**src/rtl/lane_lock_ctrl.sv**
```systemverilog
// Lane lock supervisor: staggers lane sync-FSM enables, waits for and qualifies aggregate lock, and bounds retries.
// Optional macro LANE_MASK_EN adds i_lane_mask so that masked lanes count as locked and are never enabled.
module lane_lock_ctrl #(
  parameter int N_LANES        = 20,
  parameter int NB_WINDOW_CNT  = 11,
  parameter int NB_INVALID_CNT = 3,
  parameter int NB_TIMEOUT     = 16,
  parameter int NB_QUAL        = 8,
  parameter int NB_RETRY       = 3
) (
  input  logic                      i_clock,
  input  logic                      i_reset_n,
  input  logic                      i_enable,
  input  logic                      i_valid,
  input  logic                      i_signal_ok,
  input  logic [N_LANES-1:0]        i_lane_lock,
`ifdef LANE_MASK_EN
  input  logic [N_LANES-1:0]        i_lane_mask,
`endif
  input  logic [NB_WINDOW_CNT-1:0]  i_cfg_unlocked_limit,
  input  logic [NB_WINDOW_CNT-1:0]  i_cfg_locked_limit,
  input  logic [NB_INVALID_CNT-1:0] i_cfg_invalid_limit,
  input  logic [NB_TIMEOUT-1:0]     i_timeout_limit,
  input  logic [NB_QUAL-1:0]        i_qual_limit,
  input  logic [NB_RETRY-1:0]       i_retry_limit,
  input  logic                      i_clear_fail,
  output logic [N_LANES-1:0]        o_lane_enable,
  output logic [NB_WINDOW_CNT-1:0]  o_unlocked_limit,
  output logic [NB_WINDOW_CNT-1:0]  o_locked_limit,
  output logic [NB_INVALID_CNT-1:0] o_invalid_limit,
  output logic                      o_all_lock,
  output logic                      o_deskew_start,
  output logic                      o_lock_fail,
  output logic [NB_RETRY-1:0]       o_retry_count,
  output logic [2:0]                o_state
);

  localparam int NB_IDX = (N_LANES > 1) ? $clog2(N_LANES) : 1;
  localparam logic [NB_IDX-1:0] LAST_IDX = NB_IDX'(N_LANES - 1);

  typedef enum logic [2:0] {
    S_IDLE      = 3'd0,
    S_ENABLE    = 3'd1,
    S_WAIT_LOCK = 3'd2,
    S_QUALIFY   = 3'd3,
    S_LOCKED    = 3'd4,
    S_RESTART   = 3'd5,
    S_FAIL      = 3'd6
  } state_e;

  state_e                    state_q;
  logic [NB_IDX-1:0]         lane_idx_q;
  logic [N_LANES-1:0]        lane_en_q;
  logic [N_LANES-1:0]        mask_q;
  logic [NB_WINDOW_CNT-1:0]  unlocked_lim_q;
  logic [NB_WINDOW_CNT-1:0]  locked_lim_q;
  logic [NB_INVALID_CNT-1:0] invalid_lim_q;
  logic [NB_TIMEOUT-1:0]     timeout_q;
  logic [NB_QUAL-1:0]        qual_q;
  logic [NB_RETRY-1:0]       retry_q;
  logic                      all_lock_q;
  logic                      deskew_q;
  logic                      fail_q;

  logic adv;
  logic all_locked;

  assign adv = i_enable & i_valid;

`ifdef LANE_MASK_EN
  always_ff @(posedge i_clock or negedge i_reset_n) begin
    if (!i_reset_n) begin
      mask_q <= '0;
    end else if (adv && state_q == S_IDLE) begin
      mask_q <= i_lane_mask;
    end
  end
`else
  assign mask_q = '0;
`endif

  // A masked lane is treated as permanently locked.
  assign all_locked = &(i_lane_lock | mask_q);

  always_ff @(posedge i_clock or negedge i_reset_n) begin
    if (!i_reset_n) begin
      state_q        <= S_IDLE;
      lane_idx_q     <= '0;
      lane_en_q      <= '0;
      unlocked_lim_q <= '0;
      locked_lim_q   <= '0;
      invalid_lim_q  <= '0;
      timeout_q      <= '0;
      qual_q         <= '0;
      retry_q        <= '0;
      all_lock_q     <= 1'b0;
      deskew_q       <= 1'b0;
      fail_q         <= 1'b0;
    end else begin
      deskew_q <= 1'b0;
      if (adv && state_q == S_IDLE) begin
        unlocked_lim_q <= i_cfg_unlocked_limit;
        locked_lim_q   <= i_cfg_locked_limit;
        invalid_lim_q  <= i_cfg_invalid_limit;
      end
      // Loss of signal overrides the enable/valid qualification.
      if (!i_signal_ok) begin
        state_q    <= S_IDLE;
        lane_idx_q <= '0;
        lane_en_q  <= '0;
        retry_q    <= '0;
        all_lock_q <= 1'b0;
        fail_q     <= 1'b0;
      end else if (adv) begin
        unique case (state_q)
          S_IDLE: begin
            state_q    <= S_ENABLE;
            lane_idx_q <= '0;
            lane_en_q  <= '0;
          end
          S_ENABLE: begin
            lane_en_q[lane_idx_q] <= ~mask_q[lane_idx_q];
            if (lane_idx_q == LAST_IDX) begin
              state_q   <= S_WAIT_LOCK;
              timeout_q <= '0;
            end else begin
              lane_idx_q <= lane_idx_q + 1'b1;
            end
          end
          S_WAIT_LOCK: begin
            if (all_locked) begin
              state_q <= S_QUALIFY;
              qual_q  <= '0;
            end else if (timeout_q == i_timeout_limit) begin
              state_q   <= S_RESTART;
              lane_en_q <= '0;
            end else begin
              timeout_q <= timeout_q + 1'b1;
            end
          end
          S_QUALIFY: begin
            // Timeout counter keeps its value so a flickering lane cannot extend the search.
            if (!all_locked) begin
              state_q <= S_WAIT_LOCK;
            end else if (qual_q == i_qual_limit) begin
              state_q    <= S_LOCKED;
              deskew_q   <= 1'b1;
              all_lock_q <= 1'b1;
              retry_q    <= '0;
            end else begin
              qual_q <= qual_q + 1'b1;
            end
          end
          S_LOCKED: begin
            retry_q <= '0;
            if (!all_locked) begin
              state_q    <= S_RESTART;
              lane_en_q  <= '0;
              all_lock_q <= 1'b0;
            end
          end
          S_RESTART: begin
            if (retry_q == i_retry_limit) begin
              state_q <= S_FAIL;
              fail_q  <= 1'b1;
            end else begin
              retry_q    <= retry_q + 1'b1;
              state_q    <= S_ENABLE;
              lane_idx_q <= '0;
            end
          end
          S_FAIL: begin
            lane_en_q <= '0;
            if (i_clear_fail) begin
              state_q <= S_IDLE;
              retry_q <= '0;
              fail_q  <= 1'b0;
            end
          end
          default: begin
            state_q   <= S_IDLE;
            lane_en_q <= '0;
          end
        endcase
      end
    end
  end

  assign o_lane_enable    = lane_en_q;
  assign o_unlocked_limit = unlocked_lim_q;
  assign o_locked_limit   = locked_lim_q;
  assign o_invalid_limit  = invalid_lim_q;
  assign o_all_lock       = all_lock_q;
  assign o_deskew_start   = deskew_q;
  assign o_lock_fail      = fail_q;
  assign o_retry_count    = retry_q;
  assign o_state          = state_q;

endmodule

```
**config.mk**
```make
export PLATFORM = ihp-sg13g2
export DESIGN_NAME = lane_lock_ctrl
export DESIGN_NICKNAME = d
export VERILOG_FILES = /design/src/rtl/lane_lock_ctrl.sv
export SDC_FILE = /design/constraint.sdc
export NUM_CORES = 1
export LEC_CHECK = 0
export BUFFER_PORTS_ARGS = -buffer_cell sg13g2_buf_2
export CAP_MARGIN = 25
export CELL_PAD_IN_SITES_DETAIL_PLACEMENT = 0
export CELL_PAD_IN_SITES_GLOBAL_PLACEMENT = 1
export CORE_ASPECT_RATIO = 0.7
export CORE_UTILIZATION = 35
export DETAILED_ROUTE_END_ITERATION = 12
export HOLD_SLACK_MARGIN = 0.03
export PLACE_DENSITY = 0.75
export RECOVER_POWER = 25
export SETUP_SLACK_MARGIN = 0.4
export SYNTH_ARGS = -nofsm -noshare
export SYNTH_HDL_FRONTEND = slang
export SYNTH_SLANG_ARGS = --single-unit
```
**constraint.sdc**
```tcl
create_clock -name i_clock -period 3.59 [get_ports i_clock]
set_clock_uncertainty 0.05 [all_clocks]
set_input_delay 0.1795 -clock i_clock [delete_from_list [all_inputs] [get_ports i_clock]]
set_output_delay 0.1795 -clock i_clock [all_outputs]
set_load 0.01 [all_outputs]
```
==> metrics, run 1 <==
Crit Path Max Fanout 8; number of global-route vias before repair 4616; Residual DRC 0; Worst slew margin 0.688; xor/xnor share of the synthesized area 0.0623; net switching power 460 uW; Boundary Pins 132; largest net degree at the start of global routing 17; WL Metal4 463 um; wire length on Metal2 10700 um; worst reg2reg path depth 8; initial antenna violation count 0; syn nets 581; DP Area 9620 um^2; combinational share of power 0.097; Peak VDD IR 4640 uV; fin crit share 0.594; largest family of logic cells by synthesized area simple AND/OR/NAND/NOR gates; RSZ-0062 raised after global routing no; Final setup viols 0; Cell Area, Synth 8620 um^2; Post-synth top flop dfrbpq_1; post-DP HPWL 15900 um; CP endpoint kind flip-flop; Max Cap Violations 0; Vias/cell 6.31; R2R setup slack 1460 ps; r2r startpoint timeout_q[7]; Ys Warns 1; outcome finished, violations left; fmax 469 MHz; Clock power frac 0.376; ANT cells 0; clk sinks 83; largest buffer count on any clock path 2; Startpoint Class flip-flop; mean area per synthesized cell 17.1 um^2; Sw Share 0.176; Fillers 1421; Yosys cell types 36; Area Growth Syn to Fin 25.9%; Worst R2R End o_lane_enable[17]; simple-gate share of the synthesized area 0.220; DRT iter0 DRCs 189; class of the worst hold path in2reg; drt pass-1 iters 4; Core Area 24100 um^2; via count 4355; pwr dens 241 nW/um^2; share of cells above drive strength 1 0.232; Setup TNS 0 ps; critical path arrival 2240 ps; Clock Latency Late Sink 290 ps; Required @ worst endpoint 3700 ps; grt total ovfl 0; critical path type reg2reg; Pleak 897 nW; Final Max Tran Viols 0; max-fanout violation count 1; final hold vios 0; area of the multi-input gates 4010 um^2; DRT antenna net count 0; Reg area 4070 um^2; routability cong. 0.572; Seq/Total Area, Yosys 0.472; fin area 10800 um^2; routed wire length 20300 um; Die ar. 37000 um^2; die height 166 um; placed insts 635; Overall Global Routing Usage 0.0733; H-Tree Depth 4; CTS Buf Count 17; Worst-path clk slew 30 ps; compound-cell area share of the yosys netlist 0.124; CTS tree built; Finished Layout Cells 690; Highest Signal Layer Metal4; wire length on Metal3 9160 um; Port Buffer Count 131; post-synthesis instance total 503; P_int 2.16 mW; initial core utilization 0.358; row count 34; Die X 223 um; multiplexer share of the synthesized area 0.0590; Flop pwr share 0.526; failing checks fanout limit; root buf cell buf_8; post-synthesis sequential element count 83; Worst Setup EP o_lane_enable[17]; drt wl/cell 29.4 um; well-tap cell count 0; Period minus WS final 2130 ps; Final nets 757; actual slew at the worst max-slew pin 781 ps; Crit. Startpoint timeout_q[7]; first-pass GRT wire length 31700 um
## cells in the final DEF (no fill, tap or decap), types with 7 or more instances in the layout
cell type,Yosys,layout
xor2_1,18,18
inv_1,15,28
nand4_1,20,20
and2_1,12,12
nand3_1,38,38
nor3_1,14,14
a22oi_1,22,22
buf_1,14,39
mux2_1,28,28
or3_1,9,9
nor2_1,30,30
a21oi_1,42,42
buf_2,7,130
a21o_1,7,7
o21ai_1,35,35
buf_16,0,16
dfrbpq_1,83,83
nor4_1,11,11
xnor2_1,19,19
dlygate4sd3_1,0,25
nor2b_1,9,9
nand2_1,23,23
## sequential cells by signal, indices dropped and copies added (netlist names)
| name | count |
|---|---|
| o_locked_limit | 11 |
| o_unlocked_limit | 11 |
| o_deskew_start | 1 |
| o_invalid_limit | 3 |
| qual_q | 8 |
| o_all_lock | 1 |
| timeout_q | 16 |
| o_state | 3 |
| o_lock_fail | 1 |
| o_lane_enable | 20 |
| lane_idx_q | 5 |
| o_retry_count | 3 |
## metrics by stage
stage          setup slack (ps)  hold slack (ps)  power [mW]  utilization
6_report                   1460              144        2.62        0.451
5_1_grt                    1270              149        2.70        0.451
4_1_cts                    1480             79.7        2.64        0.451
3_5_place_dp               1470              248        1.63        0.400
3_3_place_gp               1510              247        1.62        0.400
2_1_floorplan              2080              227        1.50            -
## metal layers
metal   global-route usage  vias up
Metal5                   0        -
Metal2               0.176     2035
Metal1                   -     2233
Metal3               0.120       87
Metal4             0.00232        0
## power by group through the flow
stage | logic (mW) | registers, mW | clock network, mW
finish | 0.255 | 1.38 | 0.985
floorplan | 0.109 | 1.39 | 0
global route | 0.275 | 1.39 | 1.04
global placement | 0.235 | 1.39 | 0
CTS | 0.253 | 1.38 | 1.00
detailed placement | 0.238 | 1.39 | 0
## what timing repair did
item | 4_1_cts | 5_1_grt
hold buffers | 25 | 0
setup buffers | 0 | 0
gates resized for setup | 0 | 0
hold endpoints to repair | 25 | 0
## synthesized netlist by cell type (all sizes together) (15+ instances only)
master / count / area share
nand2: 23 / 0.019
a21oi: 43 / 0.046
xnor2: 19 / 0.032
o21ai: 35 / 0.037
a22oi: 22 / 0.028
mux2: 28 / 0.059
inv: 15 / 0.0095
nand3: 38 / 0.040
nor3: 20 / 0.026
xor2: 18 / 0.030
nand4: 20 / 0.025
buf: 35 / 0.050
dfrbpq: 83 / 0.47
nor2: 30 / 0.025
## layout make-up
type,count,area share
Inverter,15,0.00753
Multi-Input combinational cell,368,0.370
Timing Repair Buffer,194,0.172
Clock buffer,17,0.0691
Sequential cell,83,0.375
Clock inverter,13,0.00652
## critical path, stage by stage, from the launching register on
cell      delay, ps
dfrbpq_1        200
xor2_1          130
nor4_1          190
nand4_1         230
a221oi_1        490
nand2b_2        260
buf_1           160
buf_1           190
a22oi_1         110
## logic make-up (layout without fill, tap and decap cells)
kind of cell,Yosys count,count (layout)
flip-flops,83,83
AND/OR/NAND/NOR,194,194
multiplexers,28,28
XOR/XNOR,37,37
buffers and inverters,52,239
AO/OA/AOI/OAI,109,109
## how the worst min path moves through the flow
| stage | from | endpoint | slack (ps) | cells after the start |
|---|---|---|---|---|
| 2_1_floorplan | i_reset_n | lane_idx_q[0] | 230 | 0 |
| 3_3_place_gp | o_lane_enable[1] | o_lane_enable[1] | 250 | 2 |
| 3_5_place_dp | o_lane_enable[19] | o_lane_enable[19] | 250 | 2 |
| 4_1_cts | i_reset_n | timeout_q[14] | 80 | 1 |
| 5_1_grt | i_enable | qual_q[3] | 150 | 4 |
| 6_report | i_enable | qual_q[4] | 140 | 4 |
(Power assumes the default switching activity.)
==> run 2, diff against run 1 <==
--- a/config.mk
+++ b/config.mk
@@ -13,7 +13,7 @@
 export CORE_UTILIZATION = 35
 export DETAILED_ROUTE_END_ITERATION = 12
 export HOLD_SLACK_MARGIN = 0.03
-export PLACE_DENSITY = 0.75
+export PLACE_DENSITY = 0.77
 export RECOVER_POWER = 25
 export SETUP_SLACK_MARGIN = 0.4
 export SYNTH_ARGS = -nofsm -noshare
==> constraint.sdc (replaced) <==
create_clock -name i_clock -period 1.9 [get_ports i_clock]
set_clock_uncertainty 0.05 [all_clocks]
set_input_delay 0.095 -clock i_clock [delete_from_list [all_inputs] [get_ports i_clock]]
set_output_delay 0.095 -clock i_clock [all_outputs]
set_load 0.01 [all_outputs]
==> metrics, run 2 (synthesis results as in run 1) <==
Max Cap Violations 0; Overall Global Routing Usage 0.0729; Final Total Pwr 4.97 mW; Peak VDD IR 8140 uV; via count 4497; grt total ovfl 0; Setup TNS 0 ps; Worst Setup EP o_lane_enable[11]; DRT antenna net count 0; Pleak 869 nW; fmax 637 MHz; first-pass GRT wire length 31700 um; failing checks fanout limit; RSZ-0062 raised after global routing yes; Worst-path clk slew 30 ps; WL Metal4 336 um; Core Area 24100 um^2; post-DP HPWL 15700 um; die height 166 um; wire length on Metal3 9600 um; Final nets 798; share of cells above drive strength 1 0.238; pwr dens 439 nW/um^2; CP endpoint kind flip-flop; hold slack 70.6 ps; largest buffer count on any clock path 2; critical path arrival 1680 ps; ANT cells 0; well-tap cell count 0; Worst R2R End o_lane_enable[11]; R2R setup slack 330 ps; Period minus WS final 1570 ps; Worst slew margin 0.839; Required @ worst endpoint 2010 ps; wire length on Metal2 10600 um; max-fanout violation count 1; class of the worst hold path in2reg; final hold vios 0; critical path type reg2reg; Crit. Startpoint timeout_q[7]; clk sinks 83; Final setup viols 0; DRT iter0 DRCs 159; initial antenna violation count 0; Port Buffer Count 131; Startpoint Class flip-flop; drt pass-1 iters 4; CTS tree built; worst reg2reg path depth 8; Clock Latency Late Sink 290 ps; number of global-route vias before repair 4712; commonest non-fill, non-tap cells in the layout buf_2 (109), buf_1 (90), dfrbpq_1 (65), a21oi_1 (41), nand3_1 (38); worst hold path depth 4; largest net degree at the start of global routing 17; routability cong. 0.496; H-Tree Depth 4; Die ar. 37000 um^2; drt wl/cell 28.1 um; CTS Buf Count 17; Final Max Tran Viols 0; r2r startpoint timeout_q[7]; actual slew at the worst max-slew pin 403 ps; routed wire length 20500 um; initial core utilization 0.358; root buf cell buf_8; fin crit share 0.826; Area Growth Syn to Fin 31.4%; Die X 223 um; Residual DRC 0; setup ws final 331 ps; dpl ws 165 ps; Crit Path Max Fanout 8; Vias/cell 6.15; max FFs per register 20; Boundary Pins 132; row count 34; most common cell after layout, fill and taps aside buf_2; outcome finished, violations left
[run 2: power by group]
group	switching, mW	internal, mW
logic	0.239	0.264
registers	0.0528	2.55
clock network	0.583	1.28
[run 2: metrics by stage]
stage	std cells	utilization	area (um^2)
2_1_floorplan	503	-	8620
3_3_place_gp	647	0.405	9750
3_5_place_dp	647	0.405	9750
4_1_cts	718	0.467	11200
5_1_grt	731	0.471	11300
6_report	731	0.471	11300
[run 2: how the worst min path moves through the flow]
stage	start	to	slack, ps
3_5_place_dp	o_lane_enable[19]	o_lane_enable[19]	240
6_report	i_enable	qual_q[3]	70
4_1_cts	i_enable	qual_q[3]	40
3_3_place_gp	i_cfg_locked_limit[5]	o_locked_limit[5]	240
2_1_floorplan	i_reset_n	lane_idx_q[0]	140
5_1_grt	i_enable	qual_q[3]	50
[run 2: layout make-up]
type                    count  area (um^2)
fillers                  1428        12700
flip-flops and latches     83         4100
multi-input cells         368         4060
repair buffers            235         2270
clock buffers              17          749
inverters                  15         81.6
clock inverters            13         70.8
[run 2: metal layers]
layer   track usage  vias to the layer above  part of all wire
Metal5            0                        -           0.00049
Metal3        0.125                       71              0.47
Metal2        0.170                     2107              0.52
Metal1            -                     2317                 -
Metal4            0                        2             0.016
[run 2: what timing repair did]
action                     4_1_cts  5_1_grt
hold endpoints to repair        28        0
hold buffers                    27        0
gates resized for setup         25       14
cloned                           0        0
pin swaps                       17       11
setup endpoints to repair       34       54
setup buffers                   14       13
[run 2: worst max-delay path, stage by stage (launching register included)]
cell,delay [ps]
dfrbpq_2,200
xor2_1,120
nor4_2,160
nand4_1,200
a221oi_1,280
buf_8,150
nand2b_2,120
buf_8,100
a22oi_1,70
==> run 3, diff against run 2 <==
==> constraint.sdc (replaced) <==
create_clock -name i_clock -period 1.35 [get_ports i_clock]
set_clock_uncertainty 0.05 [all_clocks]
set_input_delay 0.0675 -clock i_clock [delete_from_list [all_inputs] [get_ports i_clock]]
set_output_delay 0.0675 -clock i_clock [all_outputs]
set_load 0.01 [all_outputs]
==> metrics, run 3 (synthesis results as in run 1) <==
Pleak 817 nW; grt total ovfl 0; final hold vios 0; commonest non-fill, non-tap cells in the layout buf_2 (152), buf_1 (106), dfrbpq_1 (63), nand3_1 (38), o21ai_1 (35); most common cell after layout, fill and taps aside buf_2; Worst-path clk slew 30 ps; failing checks fanout limit, setup timing; Period minus WS final 1550 ps; fin crit share 1.15; Required @ worst endpoint 1460 ps; first-pass GRT wire length 34600 um; row count 34; drt pass-1 iters 4; Vias/cell 5.88; Port Buffer Count 131; Final setup viols 37; Final Max Tran Viols 0; Crit Path Max Fanout 7; number of global-route vias before repair 5065; DRT antenna net count 0; Fillers 1326; ANT cells 0; worst reg2reg path depth 9; die height 166 um; clk sinks 83; Residual DRC 0; routability cong. 0.567; share of cells above drive strength 1 0.332; DP Area 10500 um^2; Final Util 0.526; critical path arrival 1660 ps; H-Tree Depth 4; drt wl/cell 27.1 um; critical path type reg2reg; largest buffer count on any clock path 2; RSZ-0062 raised after global routing yes; CTS tree built; Worst slew margin 0.876; initial antenna violation count 0; fmax 644 MHz; worst hold path depth 4; Overall Global Routing Usage 0.0804; Metal4 usage 0; Core Area 24100 um^2; DRT iter0 DRCs 267; via count 4795; Boundary Pins 132; actual slew at the worst max-slew pin 311 ps; pwr dens 568 nW/um^2; Startpoint Class flip-flop; max FFs per register 20; gr busiest metal Metal2; Area Growth Syn to Fin 46.8%; Die ar. 37000 um^2; CP endpoint kind flip-flop; post-DP HPWL 16700 um; well-tap cell count 0; Die X 223 um; outcome finished, violations left; Metal3 usage 0.133; fin area 12700 um^2; setup ws final -204 ps; initial core utilization 0.358; Peak VDD IR 6110 uV; Reg area 4100 um^2; area of the multi-input gates 4190 um^2; max-fanout violation count 1; largest net degree at the start of global routing 17; root buf cell buf_8; routed wire length 22100 um; Clock Latency Late Sink 290 ps; Max Cap Violations 0; Final nets 881; class of the worst hold path in2reg; Metal2 usage 0.193; CTS Buf Count 17
==> run 3: cell count changes in the layout (fill, tap and decap cells not counted), moves of 3 or more <==
cell	before	now
buf_8	7	25
nand2_2	0	3
nand2_1	23	20
buf_4	3	8
nor3_1	14	9
buf_2	109	152
nor3_2	6	11
a21oi_2	2	11
buf_16	16	20
nor4_1	8	5
buf_1	90	106
nor4_2	6	9
a21oi_1	41	32
==> run 3: area by class of cell <==
class	count	area share
Sequential cell	83	0.324
Multi-Input combinational cell	368	0.332
Clock inverter	13	0.00559
Timing Repair Buffer	318	0.271
Clock buffer	19	0.0604
Inverter	15	0.00760
==> run 3: metrics by stage <==
stage | instances | setup TNS (ps) | total power, mW | worst slack (ps) | hold slack (ps)
global placement | 715 | -4640 | 4.37 | -205 | 207
finish | 816 | -4470 | 7.18 | -204 | 43.7
detailed placement | 715 | -5460 | 4.38 | -237 | 210
CTS | 807 | -4740 | 7.20 | -215 | 31.9
global route | 816 | -8000 | 7.40 | -277 | 49.2
floorplan | 503 | -2480 | 4.05 | -120 | 115
==> run 3: power breakdown <==
group | total [mW] | switching, mW | internal [mW]
clock | 2.67 | 0.853 | 1.82
sequential | 3.66 | 0.0766 | 3.59
combinational | 0.851 | 0.370 | 0.480
total | 7.18 | 1.30 | 5.88
==> run 3: worst paths after layout <==
kind | from | to | slack (ps)
min | i_enable | qual_q[3] | 40
max in group asynchronous | i_reset_n | o_retry_count[0] | 730
max | timeout_q[4] | o_lane_enable[5] | -200
min reg2reg | o_lane_enable[17] | o_lane_enable[17] | 260
max reg2reg | timeout_q[4] | o_lane_enable[5] | -200
min in group asynchronous | i_reset_n | timeout_q[4] | 110
==> run 3: repair_timing <==
action / in CTS / in global routing
setup buffers: 34 / 9
gates resized for setup: 69 / 20
pin swaps: 49 / 22
endpoints found under the hold margin: 26 / 0
hold buffers: 26 / 0
setup endpoints to repair: 84 / 85
==> run 3: routing by layer <==
layer	up-vias	wire length, um	share of wire
Metal1	2483	-	-
Metal2	2221	11600	0.53
Metal3	91	10100	0.46
Metal4	0	422	0.019
Metal5	-	0	0
==> run 3: critical path, cell delays in order, from the launching register on <==
cell      delay [ps]
dfrbpq_2         180
xor2_1           110
nor4_2           150
nand4_1          130
buf_2            110
a221oi_1         190
buf_2            160
nand2b_2         160
buf_8            110
a22oi_1           70
